**src/rtl/pipe_stage_pkg.sv**
```systemverilog
// Shared types and constants for the generic pipeline stage register.
// The skid buffer is enabled by defining PIPE_STAGE_SKID_EN.
package pipe_stage_pkg;

   localparam int PIPE_CTRL_W = 10;
   localparam int PIPE_DATA_W = 133;

   // Bit positions inside the control field, MSB first.
   localparam int CTRL_WREG_BIT   = 9;
   localparam int CTRL_M2REG_BIT  = 8;
   localparam int CTRL_WMEM_BIT   = 7;
   localparam int CTRL_ALUIMM_BIT = 6;
   localparam int CTRL_SHIFT_BIT  = 5;
   localparam int CTRL_JAL_BIT    = 4;
   localparam int CTRL_ALUC_MSB   = 3;
   localparam int CTRL_ALUC_LSB   = 0;

   typedef enum logic [1:0] {
      ST_EMPTY = 2'd0,
      ST_ONE   = 2'd1,
      ST_TWO   = 2'd2
   } stage_state_t;

endpackage

```
**src/rtl/pipe_stage_slot.sv**
```systemverilog
// One storage slot of the pipeline stage: valid + ctrl + data.
// Kill has priority over load and clears valid and ctrl while holding data.
module pipe_stage_slot
   import pipe_stage_pkg::*;
#(
   parameter int CTRL_W = PIPE_CTRL_W,
   parameter int DATA_W = PIPE_DATA_W
) (
   input  logic              clock,
   input  logic              reset,
   input  logic              load,
   input  logic              kill,
   input  logic [CTRL_W-1:0] load_ctrl,
   input  logic [DATA_W-1:0] load_data,
   output logic              valid,
   output logic [CTRL_W-1:0] ctrl,
   output logic [DATA_W-1:0] data
);

   logic              valid_r;
   logic [CTRL_W-1:0] ctrl_r;
   logic [DATA_W-1:0] data_r;

   // Slot register: kill zeroes valid/ctrl, load captures a new beat.
   always_ff @(posedge clock or posedge reset) begin
      if (reset) begin
         valid_r <= 1'b0;
         ctrl_r  <= {CTRL_W{1'b0}};
         data_r  <= {DATA_W{1'b0}};
      end else if (kill) begin
         valid_r <= 1'b0;
         ctrl_r  <= {CTRL_W{1'b0}};
      end else if (load) begin
         valid_r <= 1'b1;
         ctrl_r  <= load_ctrl;
         data_r  <= load_data;
      end
   end

   assign valid = valid_r;
   assign ctrl  = ctrl_r;
   assign data  = data_r;

endmodule

```
**src/rtl/pipe_stage_reg.sv**
```systemverilog
// Generic pipeline stage register with valid/ready handshake and flush.
// Define PIPE_STAGE_SKID_EN to add a skid slot so in_ready is registered.
module pipe_stage_reg
   import pipe_stage_pkg::*;
#(
   parameter int CTRL_W = PIPE_CTRL_W,
   parameter int DATA_W = PIPE_DATA_W
) (
   input  logic              clock,
   input  logic              reset,
   input  logic              flush,
   input  logic              in_valid,
   output logic              in_ready,
   input  logic [CTRL_W-1:0] in_ctrl,
   input  logic [DATA_W-1:0] in_data,
   output logic              out_valid,
   input  logic              out_ready,
   output logic [CTRL_W-1:0] out_ctrl,
   output logic [DATA_W-1:0] out_data
);

   stage_state_t      state_r;
   stage_state_t      state_nxt_s;
   logic              in_fire_s;
   logic              out_fire_s;
   logic              main_load_s;
   logic              main_kill_s;
   logic [CTRL_W-1:0] main_ctrl_in_s;
   logic [DATA_W-1:0] main_data_in_s;

`ifdef PIPE_STAGE_SKID_EN
   logic              skid_load_s;
   logic              skid_kill_s;
   logic              skid_valid_s;
   logic [CTRL_W-1:0] skid_ctrl_s;
   logic [DATA_W-1:0] skid_data_s;

   assign in_ready       = (state_r != ST_TWO) && !flush;
   // An occupied skid slot always refills the main slot before new input does.
   assign main_ctrl_in_s = skid_valid_s ? skid_ctrl_s : in_ctrl;
   assign main_data_in_s = skid_valid_s ? skid_data_s : in_data;

   pipe_stage_slot #(.CTRL_W(CTRL_W), .DATA_W(DATA_W)) u_skid (
      .clock     (clock),
      .reset     (reset),
      .load      (skid_load_s),
      .kill      (skid_kill_s),
      .load_ctrl (in_ctrl),
      .load_data (in_data),
      .valid     (skid_valid_s),
      .ctrl      (skid_ctrl_s),
      .data      (skid_data_s)
   );
`else
   assign in_ready       = (!out_valid || out_ready) && !flush;
   assign main_ctrl_in_s = in_ctrl;
   assign main_data_in_s = in_data;
`endif

   assign in_fire_s  = in_valid && in_ready;
   assign out_fire_s = out_valid && out_ready;

   // Occupancy state register.
   always_ff @(posedge clock or posedge reset) begin
      if (reset) begin
         state_r <= ST_EMPTY;
      end else begin
         state_r <= state_nxt_s;
      end
   end

   // Next-state and slot control decode.
   always_comb begin
      state_nxt_s = state_r;
      main_load_s = 1'b0;
      main_kill_s = 1'b0;
`ifdef PIPE_STAGE_SKID_EN
      skid_load_s = 1'b0;
      skid_kill_s = 1'b0;
`endif
      if (flush) begin
         state_nxt_s = ST_EMPTY;
         main_kill_s = 1'b1;
`ifdef PIPE_STAGE_SKID_EN
         skid_kill_s = 1'b1;
`endif
      end else begin
         case (state_r)
            ST_EMPTY: begin
               if (in_fire_s) begin
                  state_nxt_s = ST_ONE;
                  main_load_s = 1'b1;
               end else begin
                  state_nxt_s = ST_EMPTY;
               end
            end
            ST_ONE: begin
               if (in_fire_s && out_fire_s) begin
                  main_load_s = 1'b1;
               end else if (in_fire_s) begin
`ifdef PIPE_STAGE_SKID_EN
                  state_nxt_s = ST_TWO;
                  skid_load_s = 1'b1;
`else
                  state_nxt_s = ST_ONE;
`endif
               end else if (out_fire_s) begin
                  state_nxt_s = ST_EMPTY;
                  main_kill_s = 1'b1;
               end else begin
                  state_nxt_s = ST_ONE;
               end
            end
            ST_TWO: begin
`ifdef PIPE_STAGE_SKID_EN
               if (out_fire_s) begin
                  state_nxt_s = ST_ONE;
                  main_load_s = 1'b1;
                  skid_kill_s = 1'b1;
               end else begin
                  state_nxt_s = ST_TWO;
               end
`else
               state_nxt_s = ST_EMPTY;
               main_kill_s = 1'b1;
`endif
            end
            default: begin
               state_nxt_s = ST_EMPTY;
               main_kill_s = 1'b1;
`ifdef PIPE_STAGE_SKID_EN
               skid_kill_s = 1'b1;
`endif
            end
         endcase
      end
   end

   pipe_stage_slot #(.CTRL_W(CTRL_W), .DATA_W(DATA_W)) u_main (
      .clock     (clock),
      .reset     (reset),
      .load      (main_load_s),
      .kill      (main_kill_s),
      .load_ctrl (main_ctrl_in_s),
      .load_data (main_data_in_s),
      .valid     (out_valid),
      .ctrl      (out_ctrl),
      .data      (out_data)
   );

endmodule
```
**config.mk**
```make
export PLATFORM = ihp-sg13g2
export DESIGN_NAME = pipe_stage_reg
export DESIGN_NICKNAME = d
export VERILOG_FILES = /design/src/rtl/pipe_stage_pkg.sv /design/src/rtl/pipe_stage_slot.sv /design/src/rtl/pipe_stage_reg.sv
export SDC_FILE = /design/constraint.sdc
export NUM_CORES = 1
export LEC_CHECK = 0
export BUFFER_PORTS_ARGS = -buffer_cell sg13g2_buf_2
export CAP_MARGIN = 20
export CORE_ASPECT_RATIO = 1.2
export CORE_UTILIZATION = 50
export CTS_BUF_LIST = sg13g2_buf_8
export DETAILED_ROUTE_END_ITERATION = 8
export GPL_ROUTABILITY_DRIVEN = 0
export HOLD_SLACK_MARGIN = 0.1
export PLACE_DENSITY = 0.86
export SKIP_CTS_REPAIR_TIMING = 1
export SYNTH_ARGS = -nofsm -noshare
export SYNTH_HDL_FRONTEND = slang
export SYNTH_SLANG_ARGS = --single-unit
```
**constraint.sdc**
```tcl
create_clock -name clock -period 7.2 [get_ports clock]
set_clock_uncertainty 0.2 [all_clocks]
set_input_delay 0.72 -clock clock [delete_from_list [all_inputs] [get_ports clock]]
set_output_delay 0.72 -clock clock [all_outputs]
set_load 0.02 [all_outputs]
```
==> results of run 1 <==
## path summary, 6_finish.rpt
check	start	end	slack [ns]	cells after the start
max in group asynchronous	reset	u_main.data[123]$_DFFE_PP0P_	5.08	7
worst max-delay path	in_valid	u_main.data[63]$_DFFE_PP0P_	4.38	10
worst max register to register	u_main.valid$_DFFE_PP0P_	u_main.data[63]$_DFFE_PP0P_	4.70	9
min in group asynchronous	reset	u_main.data[90]$_DFFE_PP0P_	0.57	2
worst min register to register	u_main.ctrl[2]$_DFFE_PP0P_	u_main.ctrl[2]$_DFFE_PP0P_	0.10	2
worst min-delay path	u_main.ctrl[2]$_DFFE_PP0P_	u_main.ctrl[2]$_DFFE_PP0P_	0.10	2
## power by group through the flow
stage               Clock (mW)  Sequential (mW)  Combinational (mW)
CTS                      0.769             1.36               0.408
detailed placement           0             1.36               0.405
finish                   0.762             1.36               0.405
global placement             0             1.36               0.397
global route             0.804             1.37               0.428
floorplan                    0             1.45               0.126
## cell usage after synthesis
cell type / n
nor3_1: 2
nor2_1: 1
mux2_1: 134
buf_8: 8
nand2b_1: 1
nand4_1: 10
inv_1: 12
buf_16: 1
nand2b_2: 1
and3_1: 1
a21o_1: 1
nor2b_1: 2
buf_1: 4
o21ai_1: 10
nand2_1: 2
dfrbpq_1: 145
buf_4: 6
a21oi_1: 2
## metal layers
metal	share of wire [%]	GRT usage [%]	vias up	wire (um)
Metal5	0	0	-	0
Metal4	2.0	0.190	0	483
Metal3	41	14.7	54	10000
Metal2	57	28.0	1970	14200
Metal1	-	-	2102	-
## sequential cells by signal (all words and copies together) (netlist names)
name and count:
u_main.ctrl 10, u_main.valid 1, u_main.data 133, state_r 1
## worst min-delay path, delay by kind of cell, from the launching register on
| kind | cells | cell delay, ns |
|---|---|---|
| buffers and inverters | 1 | 0.03 |
| AO/OA/AOI/OAI | 1 | 0.06 |
| flip-flops | 1 | 0.17 |
## logic make-up (layout without fill, tap and decap cells)
| group | count (synthesis) | after routing |
|---|---|---|
| AOI/OAI and AO/OA | 13 | 13 |
| muxes | 134 | 134 |
| DFF | 145 | 145 |
| and+or+nand+nor | 20 | 20 |
| buffers and inverters | 31 | 417 |
## area by class of cell
class                   count  area, um2  share of cell area [%]
flip-flops and latches    145       7100                    50.1
repair buffers            341       3000                    21.2
multi-input cells         167       2760                    19.5
clock buffers              49       1160                    8.16
clock inverters            15       81.6                   0.576
inverters                  12       65.3                   0.461
==> key figures, run 1 <==
Status
  – Status: finished, violations left
  – Violated checks: fanout limit

Worst setup path
  – Critical path buffer and inverter count: 7
  – Crit-path max cell delay: 0.27 ns
  – Arr. time, crit path: 2.80 ns
  – Top delay family on crit path: buffers and inverters
  – Critical path's slowest cell: buf_1
  – Kind of critical path: in -> reg
  – Setup crit end kind: register
  – Critical Path RT: 7.18 ns
  – Max Fanout on Critical Path: 8
  – Worst setup SP type: input port
  – Critical path's most frequent cell: buf_1
  – CP Cell Sequence: buf_2, nor2b_1, and3_1, buf_1, buf_1, buf_1, buf_1, buf_1, buf_1, mux2_1

Timing
  – Final setup vio count: 0
  – RSZ-0062 raised after global routing: no
  – Tcrit/Tclk final: 39.2%
  – Final Hold Viols: 0
  – Final hold slack: 0.103 ns
  – Fmax: 354 MHz
  – Setup ws final: 4.38 ns
  – Worst Tran Pin Value: 0.236 ns
  – Max Slew Vio Count: 0
  – Final min period: 2.82 ns
  – Slew Limit Headroom: 90.6%
  – Post-route setup TNS: 0 ns
  – Max-fanout violation count: 1

Layout
  – Fin area: 14,200 um2
  – Fraction of layout cells with a size suffix above 1: 46.9%
  – Most common cell after layout, fill and taps aside: buf_2
  – P&R area growth vs syn: 37.9%
  – Most frequent cells in the layout: buf_2, dfrbpq_1, mux2_1
  – Diodes inserted: 0
  – Fillcell total: 822
  – Post-layout util: 70.0%
  – Layout Nets: 864
  – Fin cells: 729

Global routing
  – Pin count of the biggest net entering global routing: 17
  – Vias in the first global route: 4,438
  – First-pass GRT wire length: 35,900 um
  – Initial antenna violation count: 0
  – GRT Resource Usage Total: 10.3%
  – Grt total ovfl: 0

Placement
  – DP Wirelength: 19,900 um
  – IO Port Bufs: 292
  – DP Worst Slack: 4.12 ns
  – Placed Area: 12,900 um2
  – # placed instances: 665

Clock network
  – Clock root buffer: buf_8
  – Worst skew pair latency: 0.29 ns
  – Clk buf depth: 3
  – CTS tree: built
  – Total CTS buffers: 49
  – Clock-pin slew of the registers on the worst-case setup and hold paths: 0.03 ns
  – CTS Sinks: 145
  – H-tree lvl count: 5

Power and ir drop
  – Clock Power Share: 30.2%
  – Standby leakage power: 513 nW
  – PnR Total Power: 2.52 mW
  – Logic pwr share: 16.1%
  – PwrDens: 178 nW/um2
  – Internal Dissipation: 1.99 mW
  – Power share of the sequential group: 53.7%
  – Switching Share: 21.0%
  – Peak supply drop: 1880 uV
  – P_sw: 0.530 mW

Synthesis
  – Syn Nets: 491
  – Top-area cell type share of the netlist area: 69.1%
  – Post-synth cell types: 18
  – Main combinational cell family by area after synthesis: multiplexers
  – XOR/XNOR Fraction of Synth Area: 0%
  – Mux cell area share after synthesis: 23.7%
  – Post-synth top area cell: dfrbpq_1
  – Ys Warns: 1
  – Mapped cell area: 10,300 um2
  – Post-synthesis instance total: 343
  – Syn avg cell area: 30.0 um2
  – Compound-Gate Fraction of Synth Area: 1.18%
  – Top post-synthesis cells by area: dfrbpq_1, mux2_1, buf_8
  – Post-synthesis sequential area ratio: 69.1%
  – Number of synthesized register bits: 145
  – Simple-gate share of the synthesized area: 1.98%

Die
  – Die X: 166 um
  – Number of well taps: 0
  – Die Y: 192 um
  – Die footprint: 31,900 um2
  – Initial Util: 50.8%
  – Total core area: 20,200 um2
  – Cell row count: 41
  – I/O pins: 293

Detailed routing
  – First-pass DRT Iterations: 4
  – Via Count: 4,126
  – Iter 0 DRT Violations: 219
  – Post-route DRC: 0
  – Drt total wl: 24,700 um
  – WL/cell: 33.9 um
  – ANT nets after route: 0
  – Vias per cell: 5.66

Min path
  – Worst hold path type: reg -> reg

Run
  – Max-cap violation count: 0
Power figures use the tool's default switching activity.
==> inputs of run 2 (changes only) <==
--- a/config.mk
+++ b/config.mk
@@ -8,12 +8,12 @@
 export BUFFER_PORTS_ARGS = -buffer_cell sg13g2_buf_2
 export CAP_MARGIN = 20
 export CORE_ASPECT_RATIO = 1.2
-export CORE_UTILIZATION = 50
+export CORE_UTILIZATION = 48
 export CTS_BUF_LIST = sg13g2_buf_8
 export DETAILED_ROUTE_END_ITERATION = 8
 export GPL_ROUTABILITY_DRIVEN = 0
 export HOLD_SLACK_MARGIN = 0.1
-export PLACE_DENSITY = 0.86
+export PLACE_DENSITY = 0.83
 export SKIP_CTS_REPAIR_TIMING = 1
 export SYNTH_ARGS = -nofsm -noshare
 export SYNTH_HDL_FRONTEND = slang
==> constraint.sdc (replaced) <==
create_clock -name clock -period 2.7 [get_ports clock]
set_clock_uncertainty 0.2 [all_clocks]
set_input_delay 0.27 -clock clock [delete_from_list [all_inputs] [get_ports clock]]
set_output_delay 0.27 -clock clock [all_outputs]
set_load 0.02 [all_outputs]
==> run 2 against run 1 <==
  * The flow finishes with violations (hold timing, fanout limit)
  * Sequential power rose to 2.7 times the previous value
  * Total power increased to 2.7 times the previous value
  * Sequential share of layout area shrank 7.3 points
  * Wire length increased by 27%
  * Combinational power increased to 3.1 times the previous value
  * Cell count rose by 20%
  * Non-clock buffer count increased by 145
  * Clock power grew to 2.7 times the previous value
  * Die area up 3.3%
  * Critical endpoint is now u_main.data[122]$_DFFE_PP0P_
==> key figures, run 2 (synthesis gave the netlist of run 1 again) <==
Status
  – Status: finished, violations left
  – Violated checks: hold timing, fanout limit

Timing
  – Fmax: 510 MHz
  – Slew Limit Headroom: 89.5% (-1.1 points)
  – Final Hold Viols: 1 (+1)
  – Post-route setup TNS: 0 ns (unchanged)
  – Setup ws final: 0.737 ns (-3.64 ns)
  – Max Slew Vio Count: 0 (unchanged)
  – Final min period: 1.96 ns
  – Tcrit/Tclk final: 72.7%
  – Max-fanout violation count: 1 (unchanged)
  – Worst Tran Pin Value: 0.264 ns (+0.0273 ns)
  – RSZ-0062 raised after global routing: no
  – Final hold slack: -0.0193 ns (-0.122 ns)
  – Final setup vio count: 0 (unchanged)

Worst setup path
  – Setup crit end kind: register
  – CP Cell Sequence: dlygate4sd3_1, buf_2, nor2b_1, and3_1, buf_8, buf_2, buf_1, mux2_1
  – Worst setup SP type: input port
  – Critical path's most frequent cell: buf_2
  – Top delay family on crit path: buffers and inverters
  – Critical path buffer and inverter count: 5 (-2)
  – Kind of critical path: in -> reg
  – Crit-path max cell delay: 0.36 ns (+0.09 ns)
  – Critical path's slowest cell: dlygate4sd3_1
  – Arr. time, crit path: 1.94 ns (-0.86 ns)
  – Critical Path RT: 2.68 ns (-4.50 ns)
  – Max Fanout on Critical Path: 8 (unchanged)

Layout
  – Most common cell after layout, fill and taps aside: buf_2
  – Diodes inserted: 0 (unchanged)
  – Fraction of layout cells with a size suffix above 1: 39.7% (-7.2 points)
  – Max reg flops: 133 (unchanged)
  – P&R area growth vs syn: 61.2%
  – Layout Nets: 1,009 (+17%)
  – Fillcell total: 663 (-19%)
  – Most frequent cells in the layout: buf_2, dlygate4sd3_1, dfrbpq_1

Run
  – Max-cap violation count: 0 (unchanged)

Power and ir drop
  – Power share of the sequential group: 52.5% (-1.2 points)
  – Switching Share: 21.4% (+0.42 points)
  – Clock Power Share: 29.4% (-0.8 points)
  – P_sw: 1.48 mW (+180%)
  – Internal Dissipation: 5.43 mW (+170%)
  – Peak supply drop: 5820 uV (+210%)
  – Logic pwr share: 18.1% (+2.0 points)
  – Standby leakage power: 484 nW (-5.6%)
  – PwrDens: 417 nW/um2 (+130%)

Die
  – Die Y: 195 um (+1.7%)
  – I/O pins: 293 (unchanged)
  – Cell row count: 42 (+2.4%)
  – Total core area: 21,100 um2 (+4.3%)
  – Initial Util: 48.7% (-2.1 points)
  – Die footprint: 32,900 um2 (+3.3%)
  – Die X: 169 um (+1.6%)
  – Number of well taps: 0 (unchanged)

Placement
  – DP Wirelength: 19,500 um (-2.3%)
  – IO Port Bufs: 292 (unchanged)
  – DP Worst Slack: 0.835 ns (-3.28 ns)

Detailed routing
  – Post-route DRC: 0 (unchanged)
  – Vias per cell: 5.82 (+2.9%)
  – Iter 0 DRT Violations: 428 (+95%)
  – First-pass DRT Iterations: 4 (unchanged)
  – ANT nets after route: 0 (unchanged)
  – WL/cell: 35.8 um (+5.8%)
  – Drt total wl: 31,300 um (+27%)
  – Via Count: 5,088 (+23%)

Global routing
  – Vias in the first global route: 4,413 (-0.56%)
  – Initial antenna violation count: 0 (unchanged)
  – GRT Resource Usage Total: 9.72% (-0.54 points)
  – Grt total ovfl: 0 (unchanged)
  – First-pass GRT wire length: 35,300 um (-1.5%)
  – Pin count of the biggest net entering global routing: 17 (unchanged)

Clock network
  – Worst skew pair latency: 0.30 ns (about the same)
  – CTS tree: built
  – Clock-pin slew of the registers on the worst-case setup and hold paths: 0.03 ns (about the same)
  – H-tree lvl count: 5 (unchanged)
  – Clk buf depth: 3 (unchanged)
  – CTS Sinks: 145 (unchanged)
  – Total CTS buffers: 49 (unchanged)
  – Clock root buffer: buf_8

Min path
  – Worst hold path type: in -> reg
==> run 2: layout make-up <==
class / instances / area (um2) / area share (%)
Timing Repair Buffer: 486 / 5400 / 32.6
Inverter: 12 / 67.1 / 0.405
Multi-Input combinational cell: 167 / 2760 / 16.6
Sequential cell: 145 / 7100 / 42.9
Clock inverter: 15 / 81.6 / 0.493
Clock buffer: 49 / 1160 / 6.98
==> run 2: through the flow <==
stage | power (mW) | std cells | area (um2) | hold WS [ns] | util, %
2_1_floorplan | 4.18 | 343 | 10300 | 0.122 | -
3_3_place_gp | 4.67 | 664 | 12900 | 0.0922 | 61.3
3_5_place_dp | 4.70 | 664 | 12900 | 0.0930 | 61.3
4_1_cts | 6.73 | 728 | 14200 | -0.0876 | 67.2
5_1_grt | 7.11 | 874 | 16600 | -0.0293 | 78.5
6_report | 6.91 | 874 | 16600 | -0.0193 | 78.5
==> run 2: final timing paths <==
kind                                            startpoint                           end  slack [ns]  depth (start not counted)
max in group asynchronous                            reset   u_main.data[83]$_DFFE_PP0P_        1.54                          5
worst max register to register    u_main.valid$_DFFE_PP0P_  u_main.data[122]$_DFFE_PP0P_        0.94                          6
min in group asynchronous                            reset  u_main.data[100]$_DFFE_PP0P_        0.04                          2
worst min register to register  u_main.ctrl[4]$_DFFE_PP0P_    u_main.ctrl[4]$_DFFE_PP0P_        0.10                          2
worst min-delay path                           in_data[23]   u_main.data[23]$_DFFE_PP0P_       -0.02                          2
worst max-delay path                              in_valid  u_main.data[122]$_DFFE_PP0P_        0.74                          8
==> run 2: power groups by stage <==
stage	clock network, mW	registers, mW	logic, mW
after global placement	0	3.62	1.06
after CTS	2.04	3.61	1.08
after floorplan	0	3.85	0.335
after detailed placement	0	3.63	1.08
final	2.03	3.63	1.25
after global routing	2.15	3.66	1.31
==> run 2: routing by layer <==
layer	wire length, um	track usage (%)	vias to the layer above
Metal5	0	0	-
Metal4	1630	0.109	0
Metal3	12100	14.6	183
Metal2	17600	25.3	2520
Metal1	-	-	2385
==> inputs of run 3 (changes only) <==
--- a/config.mk
+++ b/config.mk
@@ -8,12 +8,12 @@
 export BUFFER_PORTS_ARGS = -buffer_cell sg13g2_buf_2
 export CAP_MARGIN = 20
 export CORE_ASPECT_RATIO = 1.2
-export CORE_UTILIZATION = 48
+export CORE_UTILIZATION = 44
 export CTS_BUF_LIST = sg13g2_buf_8
 export DETAILED_ROUTE_END_ITERATION = 8
 export GPL_ROUTABILITY_DRIVEN = 0
 export HOLD_SLACK_MARGIN = 0.1
-export PLACE_DENSITY = 0.83
+export PLACE_DENSITY = 0.8
 export SKIP_CTS_REPAIR_TIMING = 1
 export SYNTH_ARGS = -nofsm -noshare
 export SYNTH_HDL_FRONTEND = slang
==> constraint.sdc (replaced) <==
create_clock -name clock -period 1.7 [get_ports clock]
set_clock_uncertainty 0.2 [all_clocks]
set_input_delay 0.17 -clock clock [delete_from_list [all_inputs] [get_ports clock]]
set_output_delay 0.17 -clock clock [all_outputs]
set_load 0.02 [all_outputs]
==> run 3 against run 2 <==
  * The run still ends with hold timing, fanout limit unresolved
  * Wire length about the same
  * Non-clock buffer count rose by 10
  * Flip-flop and latch count unchanged
  * Critical path depth stayed put
  * Via count fell by 0.79%
  * Critical path type unchanged
  * Critical endpoint is now u_main.data[105]$_DFFE_PP0P_
  * Largest cell class unchanged
==> key figures, run 3 (synthesis gave the netlist of run 1 again) <==
Timing
  – RSZ-0062 raised after global routing: no
  – Final hold slack: -0.0926 ns (-0.0733 ns)
  – Fmax: 608 MHz
  – Tcrit/Tclk final: 96.8%
  – Final setup vio count: 0 (unchanged)
  – Max Slew Vio Count: 0 (unchanged)
  – Final min period: 1.65 ns
  – Post-route setup TNS: 0 ns (unchanged)
  – Worst Tran Pin Value: 0.258 ns (-0.00518 ns)
  – Slew Limit Headroom: 89.7% (+0.21 points)
  – Final Hold Viols: 2 (+1)
  – Max-fanout violation count: 1 (unchanged)

Detailed routing
  – WL/cell: 35.4 um (-1.2%)
  – Via Count: 5,048 (-0.79%)
  – Vias per cell: 5.71 (-1.9%)
  – ANT nets after route: 0 (unchanged)
  – Iter 0 DRT Violations: 296 (-31%)
  – First-pass DRT Iterations: 4 (unchanged)
  – Post-route DRC: 0 (unchanged)
  – Drt total wl: 31,300 um (about the same)

Worst setup path
  – Max Fanout on Critical Path: 8 (unchanged)
  – Arr. time, crit path: 1.62 ns (-0.32 ns)
  – Worst setup SP type: input port
  – Critical Path RT: 1.68 ns (-1.00 ns)
  – Kind of critical path: in -> reg
  – Setup crit end kind: register

Run
  – Max-cap violation count: 0 (unchanged)

Layout
  – Fraction of layout cells with a size suffix above 1: 40.7% (+1.0 points)
  – Layout Nets: 1,019 (+0.99%)
  – Fin cells: 884 (+1.1%)
  – Diodes inserted: 0 (unchanged)
  – Most frequent cells in the layout: buf_2, dlygate4sd3_1, dfrbpq_1
  – Max reg flops: 133 (unchanged)
  – P&R area growth vs syn: 62.9%
  – Most common cell after layout, fill and taps aside: buf_2

Placement
  – IO Port Bufs: 292 (unchanged)
  – # placed instances: 672 (+1.2%)
  – DP Wirelength: 19,800 um (+1.5%)

Power and ir drop
  – Standby leakage power: 571 nW (+18%)
  – Peak supply drop: 10,600 uV (+82%)
  – PwrDens: 657 nW/um2 (+57%)

Die
  – Die X: 175 um (+3.5%)
  – Number of well taps: 0 (unchanged)
  – Cell row count: 43 (+2.4%)
  – I/O pins: 293 (unchanged)
  – Die Y: 202 um (+3.7%)
  – Total core area: 22,600 um2 (+7.2%)
  – Die footprint: 35,300 um2 (+7.3%)
  – Initial Util: 45.4% (-3.3 points)

Global routing
  – Pin count of the biggest net entering global routing: 17 (unchanged)
  – GRT Resource Usage Total: 9.16% (-0.56 points)
  – Vias in the first global route: 4,550 (+3.1%)
  – Initial antenna violation count: 0 (unchanged)
  – First-pass GRT wire length: 36,000 um (+1.8%)
  – Grt total ovfl: 0 (unchanged)

Clock network
  – Clk buf depth: 3 (unchanged)
  – Worst skew pair latency: 0.29 ns (about the same)
  – H-tree lvl count: 5 (unchanged)
  – CTS Sinks: 145 (unchanged)
  – Clock-pin slew of the registers on the worst-case setup and hold paths: 0.03 ns (about the same)
  – Total CTS buffers: 49 (unchanged)
  – Clock root buffer: buf_8
  – CTS tree: built

Status
  – Violated checks: hold timing, fanout limit
  – Status: finished, violations left

Min path
  – Worst hold path type: in -> reg
## run 3: cell types whose count changed in the layout (fill, tap and decap cells not counted)
cell,before,now
buf_4,0,2
inv_4,0,1
inv_2,1,0
dlygate4sd3_1,146,148
buf_2,295,303
buf_8,50,53
buf_1,44,39
## run 3: critical path: stages
cell and delay (ns):
dlygate4sd3_1 0.35, buf_2 0.09, nor2b_1 0.17, and3_1 0.21
buf_8 0.12, buf_8 0.08, buf_1 0.20, mux2_1 0.22
## run 3: final timing paths
kind	to	slack, ns	from	cells past startpoint
hold reg to reg	u_main.ctrl[6]$_DFFE_PP0P_	0.11	u_main.ctrl[6]$_DFFE_PP0P_	2
max in group asynchronous	u_main.data[78]$_DFFE_PP0P_	0.78	reset	5
setup / recovery	u_main.data[105]$_DFFE_PP0P_	0.05	in_valid	8
min in group asynchronous	u_main.ctrl[2]$_DFFE_PP0P_	0.08	reset	3
setup reg to reg	state_r[0]$_DFFE_PP0P_	0.09	u_main.valid$_DFFE_PP0P_	5
hold / removal	u_main.data[91]$_DFFE_PP0P_	-0.09	in_data[91]	2
## run 3: report_power, final
group	internal [mW]	switching (mW)	total (mW)
Combinational	1.03	0.971	2.00
Sequential	5.48	0.279	5.76
Clock	2.13	1.10	3.24
Total	8.64	2.35	11.0
## run 3: per-layer routing
layer / wire, um / GRT usage [%]
Metal2: 17500 / 23.2
Metal4: 1260 / 0
Metal5: 0 / 0
Metal3: 12500 / 14.4
## run 3: stage by stage
stage	instance area (um2)	worst slack (ns)	power (mW)	util, %	hold slack [ns]
2_1_floorplan	10300	0.465	6.64	-	0.0287
3_3_place_gp	13100	0.192	7.45	57.8	0.0865
3_5_place_dp	13100	0.143	7.50	57.8	0.0926
4_1_cts	14300	0.187	10.7	63.3	-0.176
5_1_grt	16700	0.00126	11.3	74.0	-0.108
6_report	16700	0.0545	11.0	74.0	-0.0926
## run 3: area by class of cell
type                    instances  area [um2]
flip-flops and latches        145        7100
clock inverters                15        81.6
inverters                      12        70.8
repair buffers                496        5570
multi-input cells             167        2760
fillers                       789        5890
clock buffers                  49        1160
